<file path="src/rtl/isqrt_pkg.sv">
// Shared types and sizing helpers for the iterative integer square root.
package isqrt_pkg;

  typedef enum logic [1:0] {
    IDLE = 2'd0,
    RUN  = 2'd1,
    DONE = 2'd2
  } state_t;

  // Number of clocks spent in RUN for a given root width and digits per clock.
  function automatic int digit_steps(input int out_w, input int spc);
    return out_w / spc;
  endfunction

  function automatic int cnt_width(input int steps);
    return $clog2(steps + 1);
  endfunction

endpackage

</file>
<file path="src/rtl/isqrt_step.sv">
// One restoring square-root digit: brings in two radicand bits and resolves one root bit.
module isqrt_step #(
  parameter  int OUT_WIDTH = 16,
  localparam int RW        = OUT_WIDTH + 2
) (
  input  logic [RW-1:0]        rem,
  input  logic [OUT_WIDTH-1:0] root,
  input  logic [1:0]           bits,
  output logic [RW-1:0]        rem_nxt,
  output logic [OUT_WIDTH-1:0] root_nxt
);

  logic [RW-1:0] rem_sh;
  logic [RW-1:0] trial;
  logic          fits;
  logic          unused_rem_top;

  // Partial remainder never exceeds twice the partial root, so its top two bits
  // are always zero before the shift and can be dropped.
  assign rem_sh         = {rem[RW-3:0], bits};
  assign trial          = {root, 2'b01};
  assign fits           = (rem_sh >= trial);
  assign rem_nxt        = fits ? (rem_sh - trial) : rem_sh;
  assign root_nxt       = {root[OUT_WIDTH-2:0], fits};
  assign unused_rem_top = ^rem[RW-1:RW-2];

endmodule

</file>
<file path="src/rtl/isqrt_hs.sv">
// Iterative integer square root with valid/ready handshakes on both sides.
// Define ISQRT_ROUND_EN to round root_out to nearest (saturating); default is floor.
module isqrt_hs
  import isqrt_pkg::*;
#(
  parameter  int IN_WIDTH        = 32,
  parameter  int STEPS_PER_CYCLE = 1,
  parameter  int SIGNED_IN       = 1,
  localparam int OUT_WIDTH       = IN_WIDTH / 2
) (
  input  logic                 clk,
  input  logic                 rst_n,
  input  logic                 in_valid,
  output logic                 in_ready,
  input  logic [IN_WIDTH-1:0]  x_in,
  output logic                 out_valid,
  input  logic                 out_ready,
  output logic [OUT_WIDTH-1:0] root_out,
  output logic [OUT_WIDTH:0]   rem_out,
  output logic                 is_neg,
  output logic                 busy
);

  localparam int RW    = OUT_WIDTH + 2;
  localparam int NSTEP = digit_steps(OUT_WIDTH, STEPS_PER_CYCLE);
  localparam int CW    = cnt_width(NSTEP);

  state_t               state, state_nxt;
  logic [IN_WIDTH-1:0]  shreg;
  logic [RW-1:0]        rem_q;
  logic [OUT_WIDTH-1:0] root_q;
  logic [CW-1:0]        cnt;
  logic                 accept, x_neg, last_step;
  logic [OUT_WIDTH-1:0] root_fin;

  logic [RW-1:0]        rem_c  [STEPS_PER_CYCLE+1];
  logic [OUT_WIDTH-1:0] root_c [STEPS_PER_CYCLE+1];

  assign in_ready  = (state == IDLE);
  assign out_valid = (state == DONE);
  assign busy      = (state != IDLE);
  assign accept    = in_valid & in_ready;
  assign x_neg     = (SIGNED_IN != 0) && x_in[IN_WIDTH-1];
  assign last_step = (cnt == CW'(1));

  assign rem_c[0]  = rem_q;
  assign root_c[0] = root_q;

  // Each stage consumes the next two radicand bits from the top of the shift register.
  for (genvar i = 0; i < STEPS_PER_CYCLE; i++) begin : g_step
    isqrt_step #(.OUT_WIDTH(OUT_WIDTH)) u_step (
      .rem      (rem_c[i]),
      .root     (root_c[i]),
      .bits     (shreg[IN_WIDTH-1-2*i -: 2]),
      .rem_nxt  (rem_c[i+1]),
      .root_nxt (root_c[i+1])
    );
  end

`ifdef ISQRT_ROUND_EN
  // Round up when x exceeds r^2 + r; an all-ones root stays put instead of wrapping.
  always_comb begin
    root_fin = root_c[STEPS_PER_CYCLE];
    if ((rem_c[STEPS_PER_CYCLE] > RW'(root_c[STEPS_PER_CYCLE])) && !(&root_c[STEPS_PER_CYCLE]))
      root_fin = root_c[STEPS_PER_CYCLE] + 1'b1;
  end
`else
  logic unused_rem_msb;
  assign root_fin       = root_c[STEPS_PER_CYCLE];
  assign unused_rem_msb = rem_c[STEPS_PER_CYCLE][RW-1];
`endif

  // NOTE: sequential state uses non-blocking assignments so every register
  // samples pre-edge values regardless of statement order.
  always_ff @(posedge clk or negedge rst_n) begin
    if (!rst_n) state <= IDLE;
    else        state <= state_nxt;
  end

  // NOTE: next state defaults to the current state first, so no path through
  // the case leaves it unassigned and no latch is inferred.
  always_comb begin
    state_nxt = state;
    unique case (state)
      IDLE:    if (in_valid)  state_nxt = x_neg ? DONE : RUN;
      RUN:     if (last_step) state_nxt = DONE;
      DONE:    if (out_ready) state_nxt = IDLE;
      default: state_nxt = IDLE;
    endcase
  end

  always_ff @(posedge clk or negedge rst_n) begin
    if (!rst_n) begin
      shreg    <= '0;
      rem_q    <= '0;
      root_q   <= '0;
      cnt      <= '0;
      root_out <= '0;
      rem_out  <= '0;
      is_neg   <= 1'b0;
    end else if (accept) begin
      shreg  <= x_in;
      rem_q  <= '0;
      root_q <= '0;
      cnt    <= CW'(NSTEP);
      if (x_neg) begin
        root_out <= '0;
        rem_out  <= '0;
        is_neg   <= 1'b1;
      end
    end else if (state == RUN) begin
      shreg  <= shreg << (2 * STEPS_PER_CYCLE);
      rem_q  <= rem_c[STEPS_PER_CYCLE];
      root_q <= root_c[STEPS_PER_CYCLE];
      cnt    <= cnt - CW'(1);
      if (last_step) begin
        root_out <= root_fin;
        rem_out  <= rem_c[STEPS_PER_CYCLE][OUT_WIDTH:0];
        is_neg   <= 1'b0;
      end
    end
  end

endmodule

</file>
<file path="config.mk">
export PLATFORM = asap7
export DESIGN_NAME = isqrt_hs
export DESIGN_NICKNAME = d
export VERILOG_FILES = /design/src/rtl/isqrt_pkg.sv /design/src/rtl/isqrt_step.sv /design/src/rtl/isqrt_hs.sv
export SDC_FILE = /design/constraint.sdc
export NUM_CORES = 1
export LEC_CHECK = 0
export BUFFER_PORTS_ARGS = -buffer_cell BUFx4_ASAP7_75t_R
export CAP_MARGIN = 20
export CORE_MARGIN = 0.75
export CORE_UTILIZATION = 54
export CORNER = WC
export DETAILED_ROUTE_END_ITERATION = 12
export GPL_TIMING_DRIVEN = 1
export PLACE_DENSITY = 0.78
export SYNTH_ARGS = -nofsm -noshare
export SYNTH_HDL_FRONTEND = slang
export SYNTH_HIERARCHICAL = 1
export SYNTH_MINIMUM_KEEP_SIZE = 0
export SYNTH_SLANG_ARGS = --single-unit
</file>
<file path="constraint.sdc">
# times in ps, capacitances in fF
create_clock -name clk -period 580 [get_ports clk]
set_clock_uncertainty 5 [all_clocks]
set_input_delay 87 -clock clk [delete_from_list [all_inputs] [get_ports clk]]
set_output_delay 87 -clock clk [all_outputs]
set_load 5 [all_outputs]
</file>
<file path="asap7_excerpts/config.mk">
# Excerpt of asap7/config.mk
# A value set with ?= is a default, which the design's own settings replace.
export DONT_USE_CELLS          = *x1p*_ASAP7* *xp*_ASAP7*
export DONT_USE_CELLS          += SDF* ICG*
export MIN_ROUTING_LAYER       ?= M2
export MIN_CLK_ROUTING_LAYER   ?= M4
export MAX_ROUTING_LAYER       ?= M7
</file>
<file path="asap7_excerpts/tech.lef">
# Excerpt of asap7/lef/asap7_tech_1x_201209.lef
LAYER M1
  TYPE ROUTING ;
  DIRECTION VERTICAL ;
  PITCH 0.036 ;
  WIDTH 0.018 ;
END M1
LAYER M2
  TYPE ROUTING ;
  DIRECTION HORIZONTAL ;
  WIDTH 0.018 ;
  PITCH 0.045 0.036 ;
END M2
LAYER M3
  TYPE ROUTING ;
  DIRECTION VERTICAL ;
  PITCH 0.036 ;
  WIDTH 0.018 ;
END M3
LAYER M4
  TYPE ROUTING ;
  DIRECTION HORIZONTAL ;
  PITCH 0.048 ;
  WIDTH 0.024 ;
END M4
LAYER M5
  TYPE ROUTING ;
  DIRECTION VERTICAL ;
  PITCH 0.048 ;
  WIDTH 0.024 ;
END M5
LAYER M6
  TYPE ROUTING ;
  DIRECTION HORIZONTAL ;
  PITCH 0.064 ;
  WIDTH 0.032 ;
END M6
LAYER M7
  TYPE ROUTING ;
  DIRECTION VERTICAL ;
  PITCH 0.064 ;
  WIDTH 0.032 ;
  TYPE ROUTING ;
  DIRECTION VERTICAL ;
END M7
# Excerpt of asap7/lef/asap7sc7p5t_28_R_1x_220121a.lef
SITE asap7sc7p5t
  CLASS CORE ;
  SIZE 0.054 BY 0.270 ;
END asap7sc7p5t
</file>
<file path="asap7_excerpts/setRC.tcl">
# Excerpt of asap7/setRC.tcl
# kohm/um and fF/um, for estimates until the routed wires are extracted.
set_layer_rc -layer M2 -resistance 4.62311E-02 -capacitance 1.84542E-01
set_layer_rc -layer M3 -resistance 3.63251E-02 -capacitance 1.53955E-01
set_layer_rc -layer M4 -resistance 2.03083E-02 -capacitance 1.89434E-01
set_layer_rc -layer M5 -resistance 1.93005E-02 -capacitance 1.71593E-01
set_layer_rc -layer M6 -resistance 1.18619E-02 -capacitance 1.76146E-01
set_layer_rc -layer M7 -resistance 1.25311E-02 -capacitance 1.47030E-01
set_wire_rc -signal -resistance 3.23151E-02 -capacitance 1.73323E-01
set_wire_rc -clock -resistance 5.13971E-02 -capacitance 1.44549E-01
</file>
<file path="asap7_excerpts/cells.lib">
/* Parts of the Liberty data used for synthesis and timing (excerpt, values as in the source). It
   holds, for a selection of cell families, the type with the most instances after synthesis of the
   first run. It also covers part of the worst setup path after layout of the first run. Delay
   tables are given for some arcs of that path. Where several tables fit an arc's edges, the slowest
   sets its delay; tables that set no delay on this path are left out. Further tables are examples,
   with their first few index points only. All files have the units and conditions of the first.
   Everything else is left out. */
/* asap7/lib/NLDM/asap7sc7p5t_AO_RVT_SS_nldm_211120.lib.gz */
library (asap7sc7p5t_AO_RVT_SS_nldm_211120) {
  delay_model : table_lookup;
  capacitive_load_unit (1,ff);
  leakage_power_unit : "1pW";
  time_unit : "1ps";
  voltage_unit : "1V";
  input_threshold_pct_fall : 50;
  input_threshold_pct_rise : 50;
  nom_temperature : 100;
  nom_voltage : 0.63;
  output_threshold_pct_fall : 50;
  output_threshold_pct_rise : 50;
  slew_lower_threshold_pct_fall : 10;
  slew_lower_threshold_pct_rise : 10;
  slew_upper_threshold_pct_fall : 90;
  slew_upper_threshold_pct_rise : 90;
  operating_conditions (PVT_0P63V_100C) {
    process : 1;
    temperature : 100;
    voltage : 0.63;
  }
  lu_table_template (delay_template_7x7_x1) {
    variable_1 : input_net_transition;
    variable_2 : total_output_net_capacitance;
  }
  cell (AO21x1_ASAP7_75t_R) {
    area : 0.08748;
    leakage_power () {
      value : 1595.57;
    }
    pin (Y) {
      direction : output;
      function : "(A1 * A2) + (B)";
    }
    pin (A1) {
      direction : input;
      capacitance : 0.514506;
    }
    pin (A2) {
      direction : input;
      capacitance : 0.528252;
    }
    pin (B) {
      direction : input;
      capacitance : 0.529141;
    }
  }
  cell (AO21x2_ASAP7_75t_R) {
    area : 0.10206;
    pin (Y) {
      direction : output;
      function : "(A1 * A2) + (B)";
      timing () {
        related_pin : "A2";
        timing_sense : positive_unate;
        timing_type : combinational;
        cell_fall (delay_template_7x7_x1) {
          index_1 ("5, 10, 20, 40, 80, 160, 320");
          index_2 ("1.44, 2.88, 5.76, 11.52, 23.04, 46.08, 92.16");
          values ( \
            "35.9071, 41.2152, 49.8798, 64.9402, 93.3425, 149.257, 260.735", \
            "37.0867, 42.363, 51.0539, 66.1512, 94.5605, 150.478, 261.962", \
            "39.8211, 45.1128, 53.8023, 68.9025, 97.3219, 153.264, 264.739", \
            "46.0266, 51.2929, 59.7023, 74.8149, 103.233, 159.147, 270.616", \
            "56.3275, 61.8239, 70.7593, 85.997, 114.443, 170.334, 281.724", \
            "69.9629, 75.7756, 84.945, 100.581, 129.29, 184.88, 296.28", \
            "88.2175, 94.5976, 104.189, 120.233, 149.037, 205.232, 317.19" \
          );
        }
      }
    }
    pin (A1) {
      direction : input;
      capacitance : 0.514953;
    }
    pin (A2) {
      direction : input;
      capacitance : 0.529686;
    }
    pin (B) {
      direction : input;
      capacitance : 0.530288;
    }
  }
}
/* asap7/lib/NLDM/asap7sc7p5t_INVBUF_RVT_SS_nldm_220122.lib.gz */
library (asap7sc7p5t_INVBUF_RVT_SS_nldm_211120) {
  cell (INVx1_ASAP7_75t_R) {
    area : 0.04374;
    leakage_power () {
      value : 707.158;
    }
    pin (Y) {
      direction : output;
      function : "!A";
    }
    pin (A) {
      direction : input;
      capacitance : 0.578766;
    }
  }
}
/* asap7/lib/NLDM/asap7sc7p5t_SEQ_RVT_SS_nldm_220123.lib */
library (asap7sc7p5t_SEQ_RVT_SS_nldm_220123) {
  power_lut_template (passive_power_template_7x1) {
    variable_1 : input_transition_time;
  }
  cell (DFFASRHQNx1_ASAP7_75t_R) {
    area : 0.37908;
    leakage_power () {
      value : 4004.39;
    }
    pin (QN) {
      direction : output;
      function : "IQN";
    }
    pin (CLK) {
      direction : input;
      capacitance : 0.433982;
      internal_power () {
        when : "(!D * !RESETN * !SETN * !QN)";
        rise_power (passive_power_template_7x1) {
          index_1 ("5, 10");
          values ( \
            "0.212268, 0.210696" \
          );
        }
      }
    }
    pin (D) {
      direction : input;
      capacitance : 0.527811;
    }
    pin (RESETN) {
      direction : input;
      capacitance : 0.704025;
    }
    pin (SETN) {
      direction : input;
      capacitance : 1.02641;
    }
    ff (IQN,IQNN) {
      clear : "!SETN";
      clocked_on : "CLK";
      next_state : "!D";
      preset : "!RESETN";
    }
  }
}
/* asap7/lib/NLDM/asap7sc7p5t_SIMPLE_RVT_SS_nldm_211120.lib.gz */
library (asap7sc7p5t_SIMPLE_RVT_SS_nldm_211120) {
  lu_table_template (delay_template_7x7_x1) {
    variable_1 : input_net_transition;
    variable_2 : total_output_net_capacitance;
  }
  cell (XOR2x2_ASAP7_75t_R) {
    area : 0.16038;
    pin (Y) {
      direction : output;
      function : "(A * !B) + (!A * B)";
      timing () {
        related_pin : "A";
        timing_sense : negative_unate;
        timing_type : combinational;
        when : "B";
        cell_fall (delay_template_7x7_x1) {
          index_1 ("5, 10, 20, 40, 80, 160, 320");
          index_2 ("1.44, 2.88, 5.76, 11.52, 23.04, 46.08, 92.16");
          values ( \
            "38.7951, 43.399, 51.1215, 65.4674, 93.5246, 149.313, 260.811", \
            "40.4093, 44.889, 52.5975, 66.9398, 94.9913, 150.843, 262.336", \
            "43.435, 47.949, 55.7055, 70.0696, 98.0914, 153.939, 265.452", \
            "48.8812, 53.4077, 61.191, 75.5377, 103.569, 159.415, 270.929", \
            "56.2571, 60.7803, 68.5184, 82.8965, 110.904, 166.744, 278.239", \
            "66.4639, 71.0301, 78.7995, 93.1583, 121.203, 176.993, 288.514", \
            "80.2019, 84.8317, 92.7262, 107.144, 135.201, 191.003, 302.483" \
          );
        }
      }
    }
    pin (A) {
      direction : input;
      capacitance : 0.847255;
    }
    pin (B) {
      direction : input;
      capacitance : 0.901156;
    }
  }
}
</file>
# Cells and area after synthesis of the first run, for the excerpt's cell types
# synth_cell_usage
lib_cell	count	total_area_um2
INVx1	134	5.861
DFFASRHQNx1	107	40.562
AO21x1	88	7.698
AO21x2	38	3.878
XOR2x2	13	2.085
other types (38)	364	38.958
total	744	99.042

# Worst setup path after layout of the first run, arc by arc
# Extracted parasitics: loads include the wires, and delays are computed at the effective capacitance, not at the whole load.
# layout_launch
kind	reg-to-reg
launch_clk_at_ps	101.3
# layout_arcs
lib_cell	arc	edges	wire_delay_in_ps	input_slew_ps	load_fF	arc_delay_ps
DFFASRHQNx1	CLK -> QN	rise -> fall	0.0	50.2	0.62	94.3
INVx1	A -> Y	fall -> rise	0.0	33.0	1.82	26.9
XOR2x2	A -> Y	rise -> fall	0.3	34.6	0.56	44.6
OR4x1	D -> Y	fall -> fall	0.0	14.2	1.53	65.5
BUFx3	A -> Y	fall -> fall	0.2	31.0	1.79	34.7
OR5x1	C -> Y	fall -> fall	0.1	14.0	0.87	70.4
AO21x2	A2 -> Y	fall -> fall	0.1	27.3	3.37	48.8
BUFx6f	A -> Y	fall -> fall	0.1	27.8	3.39	32.0
AO32x1	A3 -> Y	fall -> fall	0.3	13.4	0.91	48.2
XNOR2x2	B -> Y	fall -> rise	0.1	20.2	1.28	46.2
AND3x1	A -> Y	rise -> rise	0.1	18.5	0.57	34.7
AO21x2	B -> Y	rise -> rise	0.0	20.3	0.58	24.7
# layout_path_end
arrival_ps	673.7
required_ps	648.3
path_slack_ps	-25.5

==> results of run 1 <==
layout make-up:
type	count	area share
Inverter	133	0.0512
Clock buffer	11	0.0103
Clock inverter	5	0.00842
Tap cell	98	0.0246
Multi-Input combinational cell	426	0.395
Timing Repair Buffer	164	0.128
Sequential cell	105	0.343
Tie cell	105	0.0396
where the power goes:
part	switching, mW	internal [mW]	leakage (nW)	total, mW
logic	0.385	0.409	1030	0.795
registers	0.0231	0.218	217	0.242
clock network	0.0596	0.0342	29.6	0.0938
flip-flops by register name, summed over array words and instances (netlist names):
name / flops
is_neg: 1
root_q: 16
shreg: 32
cnt: 5
rem_q: 16
root_out: 16
state: 2
rem_out: 17
worst paths after layout:
kind,start,endpoint,slack (ps),cells past startpoint
min in group clk,x_in[1],shreg[1],15,2
hold / removal,rst_n,shreg[24],11,1
setup / recovery,root_q[8],rem_out[10],-25,11
max in group asynchronous,rst_n,shreg[15],397,2
hold reg to reg,shreg[28],shreg[28],97,2
setup reg to reg,root_q[8],rem_out[10],-25,11
metrics by stage:
| stage | utilization | std cells | area [µm²] | total power, mW |
|---|---|---|---|---|
| 4_1_cts | 0.656 | 1046 | 116 | 1.12 |
| 3_5_place_dp | 0.639 | 1022 | 113 | 1.01 |
| 3_3_place_gp | 0.639 | 1022 | 113 | 1.01 |
| 6_report | 0.657 | 1047 | 116 | 1.13 |
| 5_1_grt | 0.657 | 1047 | 116 | 1.17 |
| 2_1_floorplan | - | 831 | 102 | 0.869 |
cell usage in the layout (no fill, tap or decap), types with 6 or more instances in the layout:
master and instances:
XNOR2x2_ASAP7_75t_R 26, BUFx3_ASAP7_75t_R 16, XOR2x2_ASAP7_75t_R 13, OA21x2_ASAP7_75t_R 6
NAND2x1_ASAP7_75t_R 17, MAJx2_ASAP7_75t_R 10, AO32x1_ASAP7_75t_R 34, AND3x1_ASAP7_75t_R 80
NOR2x1_ASAP7_75t_R 40, AND2x2_ASAP7_75t_R 8, TIEHIx1_ASAP7_75t_R 105, INVx1_ASAP7_75t_R 125
BUFx2_ASAP7_75t_R 69, BUFx6f_ASAP7_75t_R 6, AO21x2_ASAP7_75t_R 39, OR4x1_ASAP7_75t_R 6
AO21x1_ASAP7_75t_R 84, OR3x1_ASAP7_75t_R 7, BUFx4_ASAP7_75t_R 81, DFFASRHQNx1_ASAP7_75t_R 105
INVx2_ASAP7_75t_R 8
worst max-delay path: stages (launching register included):
cell and delay, ps:
DFFASRHQNx1_ASAP7_75t_R 94, INVx1_ASAP7_75t_R 27, XOR2x2_ASAP7_75t_R 45, OR4x1_ASAP7_75t_R 66, BUFx3_ASAP7_75t_R 35, OR5x1_ASAP7_75t_R 70
AO21x2_ASAP7_75t_R 49, BUFx6f_ASAP7_75t_R 32, AO32x1_ASAP7_75t_R 48, XNOR2x2_ASAP7_75t_R 46, AND3x1_ASAP7_75t_R 35, AO21x2_ASAP7_75t_R 25
repair_timing:
action                                  4_1_cts  5_1_grt
cloned                                        3        0
resized for setup                            13        4
endpoints found under the setup margin       31       34
hold endpoints to repair                      1        0
setup buffers                                 4        1
hold buffers                                  1        0
pin swaps                                    10        6
routing by layer:
layer / global-route usage / routed length, µm
M2: 0.248 / 707
M3: 0.239 / 1040
M4: 0.0273 / 202
M5: 0.0216 / 30
M6: 0 / 0
M7: 0 / 0
==> metrics.yaml, run 1 <==
status:
  status: "finished with violations"
  violations: "negative setup slack"
power_and_ir_drop:
  leakage_nw: 1280
  vdd.ir_drop.worst_v: 0.00343
  power_density_cells_mw_per_mm2: 9750
sta:
  setup_violations: 29
  fin_crit_sh: 1.04
  unrepaired_setup_endpoints_after_global_routing: "true"
  drv_slew: 0
  timing.slew.headroom: 0.267
  fin_ws_ps: -25.5
  clock.fmax_mhz: 1650
  finalHoldWorstSlack_ps: 11.2
  final-hold-violation-count: 0
  worstMarginPinSlew_ps: 234
  period_needed_ps: 605
  setup_tns_ps: -499
clock_tree:
  clock-sinks: 105
  clock_transition_time_at_the_flip_flop_clock_pins_of_the_worst_setup_and_hold_paths_ps: 50
  clk_buf_depth: 2
  cts_tree: "built"
  cts_buffers: 9
  worstSkewPairLatency_ps: 101
  ctsHtreeMaxLevel: 3
  cts.root.buffer_cell: "BUFx4_ASAP7_75t_R"
detailed_routing:
  postRouteWirelength_um: 1980
  wire_per_inst_um: 1.89
  post_drt_via_cell_ratio: 6.86
  detail-route-antenna-nets: 0
  via_count: 7178
  initial_drc_count: 211
  dr.pass1.iters: 4
  detail_route.drc_violations: 0
placement:
  port_buffers: 72
  dp_slack_ps: -27.4
  detailed_place_hpwl_um: 1420
  gp_routability_congestion: 0.557
floorplanning:
  chipHeight_um: 14.9
  fp.coreArea_um2: 176
  die-area_um2: 221
  die_x_um: 14.9
  design.portCount: 73
  placement_rows: 49
  starting_density_of_the_core: 0.547
global_routing:
  grt_max_degree: 57
  wire_length_of_the_first_global_routing_pass_um: 3180
  grt_overflow_total: 0
  grtUsageTotal: 0.111
  vias_in_the_first_global_route: 6502
setup_path:
  worst-setup-path-type: "register to register"
  worst_ep_arrival_time_ps: 674
  critical_path.endpoint_type: "register"
  cp-start-kind: "register"
  required_ps: 648
  critical_path.max_fanout: 5
finish:
  nFillCells: 914
  drive_gt1_frac: 0.334
  nets: 981
  area.sequential_um2: 39.8
  multiInputGateArea_um2: 45.8
  diodes: 0
  area_growth_syn_to_layout_pct: 20.1
hold_path:
  min-delay-path-class: "primary input to async pin"
logic_synthesis:
  synth_cells: 727
  yosys_warns: 33
  synth_area_per_cell_um2: 0.133
  syn-cell-area_um2: 96.6
job:
  drv_cap: 0
No activity file was read; power rests on OpenSTA's default activity.
==> run 2, diff against run 1 <==
- SKIP_CTS_REPAIR_TIMING: unset -> 1
==> metrics.yaml, run 2 (synthesized netlist as in run 1, its figures left out) <==
global_routing:
  vias_in_the_first_global_route: 6448  # -0.83%
  grt_overflow_total: 0  # unchanged
  wire_length_of_the_first_global_routing_pass_um: 3130  # -1.5%
  grt_max_degree: 57  # unchanged
  grtUsageTotal: 0.109  # -0.00183
hold_path:
  min-delay-path-class: "primary input to async pin"
detailed_routing:
  routed-wl-m3_um: 1040  # +0.19%
  wire_per_inst_um: 1.89  # about the same
  detail-route-antenna-nets: 0  # unchanged
  m4RoutedLength_um: 200  # -0.99%
  postRouteWirelength_um: 1970  # -0.15%
  post_drt_via_cell_ratio: 6.87  # +0.21%
  dr.pass1.iters: 4  # unchanged
  via_count: 7179  # +0.014%
  wl_m2_um: 706  # -0.14%
  initial_drc_count: 209  # -0.95%
  detail_route.drc_violations: 0  # unchanged
floorplanning:
  die_x_um: 14.9  # unchanged
  chipHeight_um: 14.9  # unchanged
  starting_density_of_the_core: 0.547  # unchanged
  placement_rows: 49  # unchanged
  die-area_um2: 221  # unchanged
  design.portCount: 73  # unchanged
  fp.coreArea_um2: 176  # unchanged
sta:
  clock.fmax_mhz: 1620  # -1.6%
  setup_tns_ps: -599  # -99.8 ps
  fin_ws_ps: -35.5  # -10.0 ps
  finalHoldWorstSlack_ps: 11.2  # -0.0258 ps
  period_needed_ps: 616  # +10.0 ps
  worstMarginPinSlew_ps: 234  # -0.557 ps
  drv_slew: 0  # unchanged
  final-hold-violation-count: 0  # unchanged
  unrepaired_setup_endpoints_after_global_routing: "true"
  timing.slew.headroom: 0.269  # +0.00174
  setup_violations: 34  # +17%
  fin_crit_sh: 1.06  # +0.0173
status:
  violations: "negative setup slack"
  status: "finished with violations"
setup_path:
  critical_path.max_fanout: 5  # unchanged
  required_ps: 648  # about the same
  worst-setup-path-type: "register to register"
  critical_path.endpoint_type: "register"
  reg2reg_slack_ps: -36  # -10 ps
  worst_ep_arrival_time_ps: 683  # +9 ps
  cp-start-kind: "register"
clock_tree:
  cts_buffers: 9  # unchanged
  clock_transition_time_at_the_flip_flop_clock_pins_of_the_worst_setup_and_hold_paths_ps: 48  # -2 ps
  clk_buf_depth: 2  # unchanged
  worstSkewPairLatency_ps: 102  # about the same
  cts.root.buffer_cell: "BUFx4_ASAP7_75t_R"
  clock-sinks: 105  # unchanged
  cts_tree: "built"
  ctsHtreeMaxLevel: 3  # unchanged
placement:
  dp_cells: 1022  # unchanged
  placed_area_um2: 113  # unchanged
  dp_slack_ps: -27.4  # unchanged
  detailed_place_hpwl_um: 1420  # unchanged
  gp_routability_congestion: 0.557  # unchanged
  port_buffers: 72  # unchanged
finish:
  finalNonFillerCells: 1045  # -0.19%
  largest_reg_flops: 32  # unchanged
  largestRegisters: "shreg (32), rem_out (17)"
  mostFrequentLayoutCell: "INVx1_ASAP7_75t_R"
  final_core_util: 0.657  # about the same
  drive_gt1_frac: 0.336  # +0.00176
  area_growth_syn_to_layout_pct: 20.0  # about the same
  final_design_area_no_fill_um2: 116  # about the same
  layout_common_cells: "123 x INVx1_ASAP7_75t_R, 105 x DFFASRHQNx1_ASAP7_75t_R, 105 x TIEHIx1_ASAP7_75t_R, 83 x AO21x1_ASAP7_75t_R, 81 x BUFx4_ASAP7_75t_R"
  largest_register: "shreg"
  diodes: 0  # unchanged
  nets: 979  # -0.20%
power_and_ir_drop:
  vdd.ir_drop.worst_v: 0.00323  # -5.9%
  leakage_nw: 1280  # -0.12%
  power_density_cells_mw_per_mm2: 9800  # +0.52%
  fin_total_pwr_mw: 1.14  # +0.45%
job:
  drv_cap: 0  # unchanged
[run 2: cell type report]
type | count | area (µm²)
tap | 98 | 2.86
timing repair buffer | 162 | 14.7
tie | 105 | 4.59
clock buffer | 11 | 1.20
multi-input combinational | 426 | 45.8
clock inverter | 5 | 0.977
sequential | 105 | 39.8
fill | 913 | 60.6
inverter | 133 | 5.96
[run 2: worst paths after layout]
check / start / end / depth (start not counted)
worst max-delay path: rem_q[8] / rem_out[10] / 11
worst min-delay path: rst_n / shreg[24] / 1
worst max register to register: rem_q[8] / rem_out[10] / 11
worst min register to register: shreg[28] / shreg[28] / 2
max in group asynchronous: rst_n / shreg[15] / 2
min in group clk: x_in[1] / shreg[1] / 2
[run 2: worst max-delay path, cell delays in order, from the launching register on]
cell,delay (ps)
DFFASRHQNx1_ASAP7_75t_R,103
INVx2_ASAP7_75t_R,27
XOR2x2_ASAP7_75t_R,44
OR4x1_ASAP7_75t_R,74
OR3x1_ASAP7_75t_R,60
AND3x4_ASAP7_75t_R,43
AO21x2_ASAP7_75t_R,45
BUFx6f_ASAP7_75t_R,31
AO32x1_ASAP7_75t_R,48
XNOR2x2_ASAP7_75t_R,47
AND3x1_ASAP7_75t_R,35
AO21x2_ASAP7_75t_R,25
[run 2: layer usage]
metal	share of wire	global-route usage	vias to the layer above
M1	-	-	2718
M2	0.36	0.245	3985
M3	0.53	0.233	441
M4	0.10	0.0292	35
M5	0.014	0.0211	0
M6	0	0	0
M7	0	0	-
[run 2: power breakdown]
part           internal (mW)  total (mW)  switching, mW
clock                 0.0341      0.0935         0.0593
sequential             0.218       0.242         0.0234
combinational          0.413       0.800          0.386
